--- config.mk ---
export PLATFORM = ihp-sg13g2
export DESIGN_NAME = skin_mask_stream
export DESIGN_NICKNAME = d
export VERILOG_FILES = /design/src/rtl/skin_mask_pkg.sv /design/src/rtl/skin_mask_stream_rgb_to_cbcr.sv /design/src/rtl/skin_mask_stream.sv
export SDC_FILE = /design/constraint.sdc
export NUM_CORES = 1
export LEC_CHECK = 0
export BUFFER_PORTS_ARGS = -buffer_cell sg13g2_buf_2
export CORE_MARGIN = 20
export CORE_UTILIZATION = 40
export CTS_CLUSTER_DIAMETER = 30
export CTS_CLUSTER_SIZE = 5
export DETAILED_ROUTE_END_ITERATION = 10
export HOLD_SLACK_MARGIN = 0.12
export RECOVER_POWER = 100
export SLEW_MARGIN = 10
export SYNTH_ARGS = -nofsm -noshare
export SYNTH_HDL_FRONTEND = slang
export SYNTH_SLANG_ARGS = --single-unit
--- constraint.sdc ---
create_clock -name clk -period 2.55 [get_ports clk]
set_clock_uncertainty 0.05 [all_clocks]
set_input_delay 0.255 -clock clk [delete_from_list [all_inputs] [get_ports clk]]
set_output_delay 0.255 -clock clk [all_outputs]
set_load 0.02 [all_outputs]
--- src/rtl/skin_mask_pkg.sv ---
// Shared types and constants for the skin mask stream: state encoding,
// fixed-point colour coefficients, default skin box and pipeline latency.
package skin_mask_pkg;

  typedef enum logic [1:0] {
    ST_IDLE   = 2'd0,
    ST_STREAM = 2'd1,
    ST_PAD    = 2'd2,
    ST_DRAIN  = 2'd3
  } state_t;

  // Coefficients carry 8 fractional bits.
  localparam int COEF_FRAC = 8;
  localparam int CB_R_COEF = -43;
  localparam int CB_G_COEF = -85;
  localparam int CB_B_COEF = 128;
  localparam int CR_R_COEF = 128;
  localparam int CR_G_COEF = -107;
  localparam int CR_B_COEF = -21;

  localparam int DEF_CB_MIN = 77;
  localparam int DEF_CB_MAX = 127;
  localparam int DEF_CR_MIN = 133;
  localparam int DEF_CR_MAX = 173;

  // Pixel accepted at T produces its mask bit at T+3.
  localparam int PIPE_LATENCY = 3;

endpackage

--- src/rtl/skin_mask_stream_rgb_to_cbcr.sv ---
// Two-stage RGB to CbCr converter: stage 1 forms the six signed products,
// stage 2 sums, floors by the fraction width, recentres and saturates.
// Carries only a valid sideband; no frame awareness.
module rgb_to_cbcr
  import skin_mask_pkg::*;
#(
  parameter int COLOR_DEPTH = 8
) (
  input  logic                   clk,
  input  logic                   rst,
  input  logic                   i_valid,
  input  logic [COLOR_DEPTH-1:0] i_r,
  input  logic [COLOR_DEPTH-1:0] i_g,
  input  logic [COLOR_DEPTH-1:0] i_b,
  output logic                   o_valid,
  output logic [COLOR_DEPTH-1:0] o_cb,
  output logic [COLOR_DEPTH-1:0] o_cr
);

  // Wide enough for a component times a 9-bit signed coefficient, summed three times.
  localparam int PW = COLOR_DEPTH + 10;

  localparam logic signed [PW-1:0] K_CB_R = PW'(CB_R_COEF);
  localparam logic signed [PW-1:0] K_CB_G = PW'(CB_G_COEF);
  localparam logic signed [PW-1:0] K_CB_B = PW'(CB_B_COEF);
  localparam logic signed [PW-1:0] K_CR_R = PW'(CR_R_COEF);
  localparam logic signed [PW-1:0] K_CR_G = PW'(CR_G_COEF);
  localparam logic signed [PW-1:0] K_CR_B = PW'(CR_B_COEF);
  localparam logic signed [PW-1:0] OFFSET = PW'(2 ** (COLOR_DEPTH - 1));
  localparam logic signed [PW-1:0] MAXV   = PW'(2 ** COLOR_DEPTH - 1);

  logic signed [PW-1:0] w_r, w_g, w_b;
  logic signed [PW-1:0] r_cb_r, r_cb_g, r_cb_b;
  logic signed [PW-1:0] r_cr_r, r_cr_g, r_cr_b;
  logic signed [PW-1:0] w_cb_sum, w_cr_sum, w_cb_off, w_cr_off;
  logic                 r_v1;
  logic                 r_v2;
  logic [COLOR_DEPTH-1:0] r_cb, r_cr;

  assign w_r = PW'(i_r);
  assign w_g = PW'(i_g);
  assign w_b = PW'(i_b);

  function automatic logic [COLOR_DEPTH-1:0] sat(input logic signed [PW-1:0] v);
    if (v[PW-1])
      return '0;
    else if (v > MAXV)
      return '1;
    else
      return v[COLOR_DEPTH-1:0];
  endfunction

  assign w_cb_sum = r_cb_r + r_cb_g + r_cb_b;
  assign w_cr_sum = r_cr_r + r_cr_g + r_cr_b;
  assign w_cb_off = (w_cb_sum >>> COEF_FRAC) + OFFSET;
  assign w_cr_off = (w_cr_sum >>> COEF_FRAC) + OFFSET;

  // Valid sideband follows the data through both stages.
  always_ff @(posedge clk) begin
    if (rst) begin
      r_v1 <= 1'b0;
      r_v2 <= 1'b0;
    end else begin
      r_v1 <= i_valid;
      r_v2 <= r_v1;
    end
  end

  // Datapath registers: products, then saturated Cb/Cr.
  always_ff @(posedge clk) begin
    r_cb_r <= w_r * K_CB_R;
    r_cb_g <= w_g * K_CB_G;
    r_cb_b <= w_b * K_CB_B;
    r_cr_r <= w_r * K_CR_R;
    r_cr_g <= w_g * K_CR_G;
    r_cr_b <= w_b * K_CR_B;
    r_cb   <= sat(w_cb_off);
    r_cr   <= sat(w_cr_off);
  end

  assign o_valid = r_v2;
  assign o_cb    = r_cb;
  assign o_cr    = r_cr;

endmodule

--- src/rtl/skin_mask_stream.sv ---
// Raster RGB stream to 1-bit skin mask for the downstream low-pass filter.
// Always emits exactly WIDTH*DEPTH mask bits per accepted frame, padding
// with zeros if the source underruns, then pulses process_start.
//
// state  | meaning
// IDLE   | waiting for pixel_valid && sof
// STREAM | one pixel expected every cycle
// PAD    | source failed; inject zero bits for remaining positions
// DRAIN  | let the pipeline empty, then fire process_start
module skin_mask_stream
  import skin_mask_pkg::*;
#(
  parameter int WIDTH       = 256,
  parameter int DEPTH       = 256,
  parameter int COLOR_DEPTH = 8,
  parameter int CB_MIN      = DEF_CB_MIN,
  parameter int CB_MAX      = DEF_CB_MAX,
  parameter int CR_MIN      = DEF_CR_MIN,
  parameter int CR_MAX      = DEF_CR_MAX
) (
  input  logic                   clk,
  input  logic                   rst,
  input  logic                   pixel_valid,
  input  logic                   sof,
  input  logic [COLOR_DEPTH-1:0] r_in,
  input  logic [COLOR_DEPTH-1:0] g_in,
  input  logic [COLOR_DEPTH-1:0] b_in,
  output logic                   mask_enable,
  output logic                   mask_bit,
  output logic                   mask_valid,
  output logic                   process_start,
  output logic                   busy,
  output logic                   frame_error,
  output logic [15:0]            frame_count
);

  localparam int XW = (WIDTH > 1) ? $clog2(WIDTH) : 1;
  localparam int YW = (DEPTH > 1) ? $clog2(DEPTH) : 1;
  localparam int DW = $clog2(PIPE_LATENCY + 1);
  localparam logic [XW-1:0] X_LAST = XW'(WIDTH - 1);
  localparam logic [YW-1:0] Y_LAST = YW'(DEPTH - 1);
  localparam logic [COLOR_DEPTH-1:0] CB_LO = COLOR_DEPTH'(CB_MIN);
  localparam logic [COLOR_DEPTH-1:0] CB_HI = COLOR_DEPTH'(CB_MAX);
  localparam logic [COLOR_DEPTH-1:0] CR_LO = COLOR_DEPTH'(CR_MIN);
  localparam logic [COLOR_DEPTH-1:0] CR_HI = COLOR_DEPTH'(CR_MAX);

  state_t          r_state;
  logic [XW-1:0]   r_x;
  logic [YW-1:0]   r_y;
  logic [DW-1:0]   r_drain_cnt;
  logic            r_busy, r_frame_error, r_process_start;
  logic [15:0]     r_frame_count;
  logic            r_start_d1, r_pad_d1, r_pad_d2;
  logic            r_mask_enable, r_mask_valid, r_mask_bit;

  logic            w_pos_valid, w_pos_pad, w_pos_start, w_last;
  logic            w_cc_valid, w_skin;
  logic [COLOR_DEPTH-1:0] w_cb, w_cr;

  assign w_last = (r_x == X_LAST) && (r_y == Y_LAST);

  // Which frame position, if any, occupies the pipeline entry this cycle.
  always_comb begin
    w_pos_valid = 1'b0;
    w_pos_pad   = 1'b0;
    w_pos_start = 1'b0;
    case (r_state)
      ST_IDLE: begin
        w_pos_valid = pixel_valid && sof;
        w_pos_start = pixel_valid && sof;
      end
      ST_STREAM: begin
        w_pos_valid = 1'b1;
        w_pos_pad   = !pixel_valid || sof;
      end
      ST_PAD: begin
        w_pos_valid = 1'b1;
        w_pos_pad   = 1'b1;
      end
      default: ;
    endcase
  end

  rgb_to_cbcr #(.COLOR_DEPTH(COLOR_DEPTH)) u_rgb (
    .clk     (clk),
    .rst     (rst),
    .i_valid (w_pos_valid),
    .i_r     (r_in),
    .i_g     (g_in),
    .i_b     (b_in),
    .o_valid (w_cc_valid),
    .o_cb    (w_cb),
    .o_cr    (w_cr)
  );

  assign w_skin = (w_cb >= CB_LO) && (w_cb <= CB_HI) &&
                  (w_cr >= CR_LO) && (w_cr <= CR_HI);

  // Frame sequencing, position counters and registered control outputs.
  always_ff @(posedge clk) begin
    if (rst) begin
      r_state         <= ST_IDLE;
      r_x             <= '0;
      r_y             <= '0;
      r_drain_cnt     <= '0;
      r_busy          <= 1'b0;
      r_frame_error   <= 1'b0;
      r_process_start <= 1'b0;
      r_frame_count   <= '0;
    end else begin
      r_process_start <= 1'b0;
      if (w_pos_valid) begin
        if (w_last) begin
          r_x <= '0;
          r_y <= '0;
        end else if (r_x == X_LAST) begin
          r_x <= '0;
          r_y <= r_y + 1'b1;
        end else begin
          r_x <= r_x + 1'b1;
        end
      end
      case (r_state)
        ST_IDLE: begin
          if (pixel_valid && sof) begin
            r_frame_error <= 1'b0;
            r_busy        <= 1'b1;
            r_state       <= ST_STREAM;
          end
        end
        ST_STREAM: begin
          if (w_pos_pad)
            r_frame_error <= 1'b1;
          if (w_last) begin
            r_state     <= ST_DRAIN;
            r_drain_cnt <= DW'(PIPE_LATENCY);
          end else if (w_pos_pad) begin
            r_state <= ST_PAD;
          end
        end
        ST_PAD: begin
          if (w_last) begin
            r_state     <= ST_DRAIN;
            r_drain_cnt <= DW'(PIPE_LATENCY);
          end
        end
        ST_DRAIN: begin
          if (r_process_start) begin
            r_state       <= ST_IDLE;
            r_busy        <= 1'b0;
            r_frame_count <= r_frame_count + 1'b1;
          end else if (r_drain_cnt == '0) begin
            r_process_start <= 1'b1;
          end else begin
            r_drain_cnt <= r_drain_cnt - 1'b1;
          end
        end
        default: r_state <= ST_IDLE;
      endcase
    end
  end

  // Stage 3: tag alignment with the colour pipeline and mask thresholding.
  always_ff @(posedge clk) begin
    if (rst) begin
      r_start_d1    <= 1'b0;
      r_pad_d1      <= 1'b0;
      r_pad_d2      <= 1'b0;
      r_mask_enable <= 1'b0;
      r_mask_valid  <= 1'b0;
      r_mask_bit    <= 1'b0;
    end else begin
      r_start_d1    <= w_pos_start;
      r_pad_d1      <= w_pos_pad;
      r_pad_d2      <= r_pad_d1;
      r_mask_enable <= r_start_d1;
      r_mask_valid  <= w_cc_valid;
      r_mask_bit    <= w_cc_valid && !r_pad_d2 && w_skin;
    end
  end

  assign mask_enable   = r_mask_enable;
  assign mask_bit      = r_mask_bit;
  assign mask_valid    = r_mask_valid;
  assign process_start = r_process_start;
  assign busy          = r_busy;
  assign frame_error   = r_frame_error;
  assign frame_count   = r_frame_count;

endmodule
[Word level (Yosys, flattened, before mapping)]
Cells that the tools add are included.
Widths: inputs -> output; s select.
Word-level totals
  bits in registers: 151
  input bits: 28
  output and inout bits: 22
  logic and storage cells: 108
Operators by class
  add/sub/neg operators: 10
  $mul: 4
  order comparisons: 6
  eq/ne operators: 13
  mux-type cells: 24
  bitwise gates (word level): 2
  reductions and logical operators: 25
Operator list (count)
  $mux 8: 6
  $add 18x18->18: 2
  $gt 18x9->1 const B: 2
  $mul 9x8->17 const B: 2
  $add 10x9->11 const B: 2
  $add 16x18->18: 1
  $add 18x16->18: 1
  $add 16x1->16 const B: 1
  $add 8x1->8 const B: 2
  $eq 8x8->1 const B: 2
  $mul 9x7->16 const B: 1
  $mul 9x6->15 const B: 1
  $mux 2: 7
  $ne 2x2->1 const B: 6
  $ge 8x7->1 const B: 1
  $ge 8x8->1 const B: 1
  $le 8x7->1 const B: 1
  $le 8x8->1 const B: 1
  $pmux 1 s2: 4
  $pmux 2 s4: 1
  $reduce_and 4->1: 2
  $reduce_bool 2->1: 4
  $logic_and 1x1->1: 7
  $reduce_and 3->1: 2
  other kinds (14): 24

[Longest topological paths before layout]
Gate-level depths: netlist of the first run.
  depth after elaboration: 6
  gate-level depth with buffers: 19
  depth with buffers taken out: 14

[By module]
Synthesis of the first run repeated with hierarchy kept, for this count alone.
Second synthesis, totals
  cells, all modules: 1552
  area total of the unflattened synthesis: 20220.1 sq um
Modules (own cells, without submodules)
  rgb_to_cbcr: times used 1, cells an instance 1317, area each 16137.7 sq um, seq. area each 4409.0 sq um
  skin_mask_stream: times used 1, cells an instance 235, area each 4082.4 sq um, seq. area each 2204.5 sq um

[Worst setup path after synthesis of the first run]
Ideal clock, no wire load.
  kind: register -> register
  from: reg u_rgb.r_cb_r[1] (netlist name)
  to: reg u_rgb.r_cr[3] (netlist: u_rgb.o_cr[3])
  library setup time: 0.123 ns
  arrival: 2.139 ns
  data required time: 2.377 ns
  setup slack: 0.239 ns
  stages on the path, launching flop included: 20
  path buffers: 6
  cell sequence: dfrbpq_1 > buf_8 > xnor2_1 > xor2_1 > a221oi_1 > o21ai_1 > buf_2 > nand3_1 > a221oi_1 > buf_2 > a21oi_2 > nand4_1 > nand4_1 > buf_4 > and2_1 > buf_4 > a221oi_1 > and4_1 > buf_8 > a21oi_2
RTL lines
  to (signal assigned): RTL line skin_mask_stream_rgb_to_cbcr.sv:78  | r_cr <= sat(w_cr_off);
  to (decl): RTL line skin_mask_stream_rgb_to_cbcr.sv:38  | logic [COLOR_DEPTH-1:0] r_cb, r_cr;

==> flow_summary.json, run 1 <==
{
  "outcome": "finished, violations left",
  "violations": "max-fanout violations",
  "nNetsFinal": 1856,
  "fin_crit_ns": 2.38,
  "max_stage_delay_ns": 0.30,
  "dr_wl_metal4_um": 1380,
  "r2r_cells": 14,
  "drv_fanout": 1,
  "maxCapViolations": 0,
  "switching_share_pct": 29.6,
  "routed_wl_um": 39300,
  "period_share_pct": 93.4,
  "place_area_um2": 21900,
  "max_freq_mhz": 420,
  "dr.pass1.iters": 4,
  "dieWidth_um": 269,
  "grt-ovfl-total": 0,
  "detail-route-antenna-nets": 0,
  "cts_root_buffer": "buf_8",
  "gr-usage-all-layers_pct": 7.16,
  "slew_headroom_pct": 86.3,
  "avgSynthCellArea_um2": 13.0,
  "syn_inst": 1615,
  "placed_cells": 1752,
  "place.gp.congestion": 0.501,
  "worst_slew_pin_slew_ns": 0.343,
  "fin_ws_ns": 0.168,
  "cts_buffers": 49,
  "yosys_register_bits": 135,
  "tns_ns": 0,
  "power_mw": 9.81,
  "yosysTopAreaCell": "dfrbpq_1",
  "numPortBuffers": 49,
  "crit_arrival_ns": 2.56,
  "cp.required_ns": 2.73,
  "wl_metal2_um": 20700,
  "place_ws_ns": 0.0445,
  "cp_common_cell": "a221oi_1",
  "ios": 50,
  "hold_depth": 4,
  "yosysMostFrequentCell": "xnor2_1",
  "cts_sinks": 135,
  "die_h_um": 269,
  "core_um2": 51000,
  "netlist_area_um2": 20900,
  "clkLatencyLatePin_ns": 0.38,
  "grt_start_max_net_pins": 17,
  "worstHoldPathType": "in -> reg",
  "htreeDepth": 5,
  "timing.final.hold_violations": 0,
  "ys.flop_type": "dfrbpq_1",
  "grt_pass1_wl_um": 64100,
  "p_clk_share_pct": 26.9,
  "start_kind": "flop",
  "path_class": "reg -> reg",
  "taps": 0,
  "vias": 10900,
  "viasPerCell": 5.94,
  "yosysWarningCount": 1,
  "irDropWorstVdd_v": 0.0241,
  "power_frac_comb_pct": 35.4,
  "cp.buffers_inverters": 1,
  "leakagePower_nw": 1810,
  "drive_gt1_share_pct": 4.26,
  "rows": 59,
  "wl_per_cell_um": 21.5,
  "cp.depth": 14,
  "worstSetupEndpointType": "flop",
  "synth_seq_area_share_pct": 31.6,
  "grt_pass1_vias": 10700,
  "cp_cell_sequence": "xnor2_1 -> xor2_1 -> a221oi_1 -> o21ai_1 -> a21oi_1 -> a221oi_1 -> a221oi_1 -> nand4_1 -> nand4_1 -> buf_2 -> a21oi_1 -> nor2_1 -> o21ai_1 -> a221oi_1",
  "first_iter_violations": 521,
  "p_sw_mw": 2.90,
  "synth_cell_type_count": 34,
  "p_int_mw": 6.90,
  "cts.clk_slew.worst_paths_ns": 0.03,
  "n_antenna_cell": 0,
  "synthTopCellsByCount": "xnor2_1, nor2_1, o21ai_1, buf_1, nand2_1",
  "powerDensity_nw_per_um2": 413,
  "holdWs_ns": 0.152,
  "synth_top_area_share_pct": 31.6,
  "drc": 0,
  "fin_area_um2": 23700,
  "start_util_pct": 41.1,
  "dp_hpwl_um": 31000,
  "cts_tree": "done",
  "synth_area_leaders": "dfrbpq_1, xnor2_1, o21ai_1",
  "area_delta_synth_final_pct": 13.4,
  "power_frac_seq_pct": 37.7,
  "instances_no_fill": 1833,
  "drv_slew": 0,
  "cts.path.max_buffers": 3,
  "critPathTopFamily": "compound AO/OA/AOI/OAI gates",
  "dieArea_um2": 72200,
  "grt_antenna_before_repair": 0,
  "finalSetupViolations": 0,
  "worstPathMaxFanout": 8,
  "crit_slowest_cell": "a221oi_1",
  "final_core_util_pct": 46.5,
  "wl_metal3_um": 17200
}
[cells in the final DEF (no fill, tap or decap), drive strengths merged, types with 29 or more instances in the layout]
master,netlist,routed
a21o,40,40
a21oi,128,128
a221oi,32,32
a22oi,38,38
and2,39,39
buf,175,237
dfrbpq,135,135
inv,60,67
nand2,154,154
nand2b,39,39
nand3,60,60
nor2,163,163
nor2b,37,37
nor3,47,47
o21ai,160,160
or2,29,29
tiehi,1,135
xnor2,166,166
xor2,48,48
[cell families after synthesis]
family	count (synthesis)	share of synthesized area, %
xor gates and xnor gates	214	14.8
AOI/OAI and AO/OA	398	19.3
and+or+nand+nor	618	24.9
buffers and inverters	235	8.10
muxes	14	1.21
DFF	135	31.6
other	1	0.0347
[worst min-delay path, cell delays in order]
cell,delay (ns)
buf_2,0.06
nor2b_1,0.06
o21ai_1,0.09
a221oi_1,0.06
[metal layers]
metal   share of wire (%)  vias to the layer above  GRT usage, %
Metal3                 44                      253          11.5
Metal5               0.11                        -             0
Metal1                  -                     5787             -
Metal4                3.5                        4         0.149
Metal2                 53                     4851          17.7
[worst paths after layout]
kind | startpoint | end | slack [ns]
max | u_rgb.r_cb_r[1]$_DFF_P_ | u_rgb.o_cr[7]$_SDFF_PP0_ | 0.17
min | sof | r_state[0]$_SDFFE_PP0P_ | 0.15
max reg2reg | u_rgb.r_cb_r[1]$_DFF_P_ | u_rgb.o_cr[7]$_SDFF_PP0_ | 0.17
min reg2reg | r_start_d1$_SDFF_PP0_ | mask_enable$_SDFF_PP0_ | 0.21
[timing repair]
item / 4_1_cts / 5_1_grt
setup buffers: 0 / 10
hold buffers: 15 / 0
gates resized for setup: 0 / 5
endpoints found under the setup margin: 0 / 15
endpoints found under the hold margin: 20 / 0
[state kept, by name (all words and copies together), names as in the netlist, 2 cells and up]
signal        cells
u_rgb.r_cr_b     14
r_drain_cnt       2
u_rgb.r_cb_g     15
u_rgb.r_cr_r      6
r_x               8
u_rgb.r_cr_g     15
r_state           2
r_y               8
u_rgb.o_cb        8
frame_count      16
u_rgb.r_cb_r     15
u_rgb.o_cr        8
u_rgb.r_cb_b      7
[power by group through the flow]
| stage | combinational, mW | clock [mW] | sequential [mW] |
|---|---|---|---|
| finish | 3.47 | 2.64 | 3.70 |
| global route | 3.88 | 2.79 | 3.73 |
| CTS | 3.38 | 2.69 | 3.70 |
| detailed placement | 3.35 | 0 | 3.72 |
| global placement | 3.27 | 0 | 3.71 |
| floorplan | 2.95 | 0 | 3.58 |
[area by class of cell]
class                           count  area [um2]
Multi-Input combinational cell   1244       12600
Clock inverter                      7        38.1
Tie cell                          135         980
Clock buffer                       49        1500
Inverter                           60         327
Timing Repair Buffer              203        1640
Sequential cell                   135        6610
Fill cell                        3140       27200
(Power assumes the default switching activity.)
==> run 2, diff against run 1 <==
==> constraint.sdc (replaced) <==
create_clock -name clk -period 2.3 [get_ports clk]
set_clock_uncertainty 0.05 [all_clocks]
set_input_delay 0.23 -clock clk [delete_from_list [all_inputs] [get_ports clk]]
set_output_delay 0.23 -clock clk [all_outputs]
set_load 0.02 [all_outputs]
==> flow_summary.json, run 2 (synthesized netlist as in run 1, its figures left out) <==
{
  "final_core_util_pct": 48.0,
  "path_class": "reg -> reg",
  "rows": 59,
  "numPortBuffers": 49,
  "power_mw": 11.2,
  "area_delta_synth_final_pct": 16.8,
  "n_antenna_cell": 0,
  "viasPerCell": 5.82,
  "nNetsFinal": 1942,
  "finalSetupViolations": 12,
  "cts_root_buffer": "buf_8",
  "rsz0062_at_grt": "true",
  "power_frac_seq_pct": 36.8,
  "core_um2": 51000,
  "clkLatencyLatePin_ns": 0.37,
  "leakagePower_nw": 1780,
  "placed_cells": 1810,
  "p_int_mw": 7.88,
  "fin_ws_ns": -0.0208,
  "cts_tree": "done",
  "worstSetupEndpointType": "flop",
  "irDropWorstVdd_v": 0.0139,
  "max_freq_mhz": 431,
  "outcome": "finished, violations left",
  "cts_buffers": 49,
  "switching_share_pct": 29.5,
  "violations": "max-fanout violations, negative setup slack",
  "start_kind": "flop",
  "gr-usage-all-layers_pct": 7.12,
  "place.gp.congestion": 0.488,
  "vias": 11200,
  "detail-route-antenna-nets": 0,
  "cts.clk_slew.worst_paths_ns": 0.02,
  "cp.required_ns": 2.48,
  "seqCellArea_um2": 6630,
  "die_h_um": 269,
  "dr_wl_metal4_um": 1920,
  "start_util_pct": 41.1,
  "grt_start_max_net_pins": 17,
  "wl_metal3_um": 16700,
  "dr.pass1.iters": 5,
  "place_ws_ns": -0.130,
  "dieArea_um2": 72200,
  "dieWidth_um": 269,
  "dp_hpwl_um": 31200,
  "instances_no_fill": 1919,
  "routed_wl_um": 39900,
  "p_clk_share_pct": 26.2,
  "place_area_um2": 22400,
  "taps": 0,
  "largest_register_ffs": 16,
  "worstPathMaxFanout": 7,
  "timing.final.hold_violations": 0,
  "final_cell_mix": "buf_1, xnor2_1, o21ai_1, nor2_1, nand2_1",
  "drv_fanout": 1,
  "wl_per_cell_um": 20.8,
  "cts.path.max_buffers": 3,
  "maxCapViolations": 0,
  "multi_input_area_um2": 12600,
  "fin_crit_ns": 2.32,
  "drive_gt1_share_pct": 5.37,
  "drc": 0,
  "final_common_cell": "buf_1",
  "grt-ovfl-total": 0,
  "slew_headroom_pct": 85.8,
  "ios": 50,
  "htreeDepth": 5,
  "powerDensity_nw_per_um2": 457,
  "worstHoldPathType": "in -> reg",
  "drv_slew": 0,
  "wl_metal2_um": 21200,
  "grt_pass1_wl_um": 63300,
  "first_iter_violations": 708,
  "grt_antenna_before_repair": 0,
  "crit_arrival_ns": 2.50,
  "cts_sinks": 135,
  "worst_slew_pin_slew_ns": 0.356,
  "p_sw_mw": 3.29,
  "fillers": 3080,
  "period_share_pct": 101,
  "fin_area_um2": 24400,
  "grt_pass1_vias": 10600,
  "power_frac_comb_pct": 37.0
}
[run 2: metal layers]
layer / vias up / GRT usage [%] / part of all wire [%]
Metal5: - / 0 / 0
Metal4: 0 / 0 / 4.8
Metal3: 354 / 10.9 / 42
Metal2: 4868 / 18.3 / 53
Metal1: 5954 / - / -
[run 2: metrics by stage]
step	TNS [ns]	hold WS, ns
floorplan	0	0.196
global placement	-0.338	0.200
detailed placement	-1.02	0.204
CTS	0	0.136
global route	-3.33	0.145
finish	-0.115	0.153
[run 2: final timing paths]
| path | start | to | slack, ns | cells after the start |
|---|---|---|---|---|
| worst min-delay path | g_in[5] | u_rgb.r_cr_g[5]$_DFF_P_ | 0.15 | 3 |
| worst max-delay path | u_rgb.r_cb_r[1]$_DFF_P_ | u_rgb.o_cr[6]$_SDFF_PP0_ | -0.02 | 16 |
| worst max register to register | u_rgb.r_cb_r[1]$_DFF_P_ | u_rgb.o_cr[6]$_SDFF_PP0_ | -0.02 | 16 |
| worst min register to register | r_start_d1$_SDFF_PP0_ | mask_enable$_SDFF_PP0_ | 0.21 | 1 |
[run 2: power by group through the flow]
stage | sequential [mW] | clock (mW) | combinational, mW
6_report | 4.11 | 2.93 | 4.13
5_1_grt | 4.15 | 3.10 | 4.60
4_1_cts | 4.10 | 2.98 | 3.85
3_5_place_dp | 4.12 | 0 | 3.76
3_3_place_gp | 4.11 | 0 | 3.68
2_1_floorplan | 3.97 | 0 | 3.27
[run 2: timing repair]
item / 4_1_cts / 5_1_grt
hold buffers: 15 / 0
setup buffers: 4 / 34
pin swaps: 6 / 35
gates resized for setup: 1 / 26
setup endpoints to repair: 15 / 22
hold endpoints to repair: 20 / 0
[run 2: critical path, stage by stage (launching register included)]
cell and delay, ns:
dfrbpq_2 0.21, xnor2_1 0.13, xor2_1 0.20, buf_1 0.11, nor2_1 0.04, a21oi_2 0.09, nand3_1 0.13, a221oi_1 0.21
a21oi_2 0.13, nand4_1 0.07, nand4_1 0.17, buf_2 0.16, nor2_2 0.09, buf_2 0.12, a22oi_1 0.06, a221oi_1 0.15
a221oi_1 0.06
[run 2: area by class of cell]
class                   count  share of cell area [%]
clock inverters             7                   0.156
clock buffers              49                    6.15
inverters                  60                    1.34
multi-input cells        1244                    51.7
tie cells                 135                    4.01
flip-flops and latches    135                    27.1
repair buffers            289                    9.53
==> run 3, diff against run 2 <==
--- a/config.mk
+++ b/config.mk
@@ -16,4 +16,5 @@
 export SLEW_MARGIN = 10
 export SYNTH_ARGS = -nofsm -noshare
 export SYNTH_HDL_FRONTEND = slang
+export SYNTH_HIERARCHICAL = 1
 export SYNTH_SLANG_ARGS = --single-unit
==> flow_summary.json, run 3 <==
{
  "worstSetupEndpointType": "flop",
  "irDropWorstVdd_v": 0.0122,
  "dieWidth_um": 265,
  "violations": "max-fanout violations, negative setup slack",
  "yosysTopAreaCell": "dfrbpq_1",
  "yosysWarningCount": 4,
  "place_area_um2": 22100,
  "period_share_pct": 107,
  "grt_start_max_net_pins": 17,
  "cp.required_ns": 2.47,
  "start_kind": "flop",
  "drv_slew": 0,
  "synth_cell_type_count": 35,
  "cts.clk_slew.worst_paths_ns": 0.03,
  "grt-ovfl-total": 0,
  "fin_crit_ns": 2.45,
  "cts_buffers": 49,
  "grt_antenna_before_repair": 0,
  "area_delta_synth_final_pct": 19.3,
  "numPortBuffers": 49,
  "viasPerCell": 5.84,
  "synth_compound_area_share_pct": 19.2,
  "detail-route-antenna-nets": 0,
  "first_iter_violations": 614,
  "synth_top_area_share_pct": 32.7,
  "rows": 58,
  "outcome": "finished, violations left",
  "placed_cells": 1802,
  "dp_hpwl_um": 31000,
  "ys.flop_type": "dfrbpq_1",
  "htreeDepth": 5,
  "cts.path.max_buffers": 3,
  "gr-usage-all-layers_pct": 7.44,
  "worstHoldPathType": "in -> reg",
  "cts_root_buffer": "buf_8",
  "drive_gt1_share_pct": 6.22,
  "max_freq_mhz": 408,
  "synthMuxAreaShare_pct": 1.35,
  "taps": 0,
  "core_um2": 49300,
  "synth_seq_area_share_pct": 32.7,
  "timing.final.hold_violations": 0,
  "cts_sinks": 135,
  "worst_slew_pin_slew_ns": 0.426,
  "finalSetupViolations": 15,
  "multi_input_area_um2": 12400,
  "drv_fanout": 1,
  "maxCapViolations": 0,
  "yosysMostFrequentCell": "nor2_1",
  "path_class": "reg -> reg",
  "powerDensity_nw_per_um2": 453,
  "rsz0062_at_grt": "true",
  "die_h_um": 265,
  "instances_no_fill": 1897,
  "grt_pass1_wl_um": 64200,
  "holdWs_ns": 0.182,
  "ios": 50,
  "synth-xor-area-share_pct": 14.0,
  "drc": 0,
  "dr.pass1.iters": 5,
  "tns_ns": -0.994,
  "leakagePower_nw": 1680,
  "clkLatencyLatePin_ns": 0.38,
  "start_util_pct": 41.1,
  "vias": 11100,
  "place.gp.congestion": 0.483,
  "r2r_cells": 17,
  "crit_arrival_ns": 2.62,
  "synth_area_leaders": "dfrbpq_1, xnor2_1, o21ai_1",
  "worstPathMaxFanout": 7,
  "avgSynthCellArea_um2": 13.0,
  "wl_per_cell_um": 20.8,
  "fillers": 2990,
  "synth_comb_area_leader": "simple AND/OR/NAND/NOR gates",
  "dieArea_um2": 70100,
  "yosys_register_bits": 135,
  "n_antenna_cell": 0,
  "cts_tree": "done",
  "synth-simple-area-share_pct": 26.2,
  "r2r_slack_ns": -0.15,
  "nNetsFinal": 1920,
  "fin_area_um2": 24100,
  "final_common_cell": "buf_1",
  "netlist_area_um2": 20200,
  "fin_ws_ns": -0.150,
  "hold_depth": 2,
  "final_cell_mix": "buf_1, nor2_1, o21ai_1, tiehi, nand2_1",
  "syn_inst": 1552,
  "grt_pass1_vias": 10700,
  "routed_wl_um": 39500,
  "seqCellArea_um2": 6620,
  "slew_headroom_pct": 83.0,
  "synthTopCellsByCount": "nor2_1, o21ai_1, nand2_1, dfrbpq_1, a21oi_1"
}
-- run 3: cell type report --
type	instances	share of cell area, %
multi-input cells	1232	51.5
flip-flops and latches	135	27.4
repair buffers	275	9.18
clock buffers	49	6.23
tie cells	135	4.06
inverters	64	1.45
clock inverters	7	0.158
-- run 3: timing repair --
action	CTS	global route
endpoints found under the hold margin	18	0
endpoints found under the setup margin	15	23
setup buffers	6	19
pin swaps	18	32
gates resized for setup	13	30
hold buffers	14	0
-- run 3: power by group --
group          switching (mW)  total (mW)  internal (mW)
clock                   0.859        2.93           2.07
sequential              0.253        4.09           3.84
combinational            2.13        3.91           1.78
total                    3.24        10.9           7.69
-- run 3: worst paths after layout --
| path | start | end |
|---|---|---|
| setup / recovery | u_rgb/r_cb_g[1]$_DFF_P_ | u_rgb/o_cb[6]$_SDFF_PP0_ |
| hold / removal | r_in[7] | u_rgb/r_cr_r[14]$_DFF_P_ |
| setup reg to reg | u_rgb/r_cb_g[1]$_DFF_P_ | u_rgb/o_cb[6]$_SDFF_PP0_ |
| hold reg to reg | u_rgb/r_v1$_SDFF_PP0_ | u_rgb/o_valid$_SDFF_PP0_ |
-- run 3: critical path: stages, from the launching register on --
cell and delay, ns:
dfrbpq_2 0.18, and3_1 0.10, o21ai_1 0.10, a221oi_1 0.10
o21ai_1 0.16, nand2_1 0.08, a221oi_1 0.14, buf_2 0.16
a21oi_2 0.08, nor4_2 0.16, o21ai_1 0.14, o21ai_1 0.15
a221oi_1 0.10, buf_2 0.13, mux2_1 0.12, mux2_1 0.12
mux2_1 0.12, a221oi_1 0.12
-- run 3: cell families after synthesis --
family / count (synthesis)
flops: 135
other cells: 2
simple gates: 628
compound gates: 394
xor+xnor: 195
mux: 15
buf+inv: 183
-- run 3: metal layers --
metal | share of wire, % | GRT usage [%] | routed length (um) | vias up
Metal5 | 0 | 0 | 0 | -
Metal1 | - | - | - | 5915
Metal2 | 55 | 19.0 | 21700 | 4942
Metal3 | 43 | 11.5 | 16800 | 226
Metal4 | 2.6 | 0 | 1030 | 0
-- run 3: metrics by stage --
step,util (%),setup WS [ns],power [mW]
after global routing,49.0,-0.335,11.6
after global placement,44.9,-0.0197,7.49
after floorplan,-,-0.0509,6.84
final,49.0,-0.150,10.9
after CTS,48.6,-0.119,10.7
after detailed placement,44.9,-0.0908,7.60
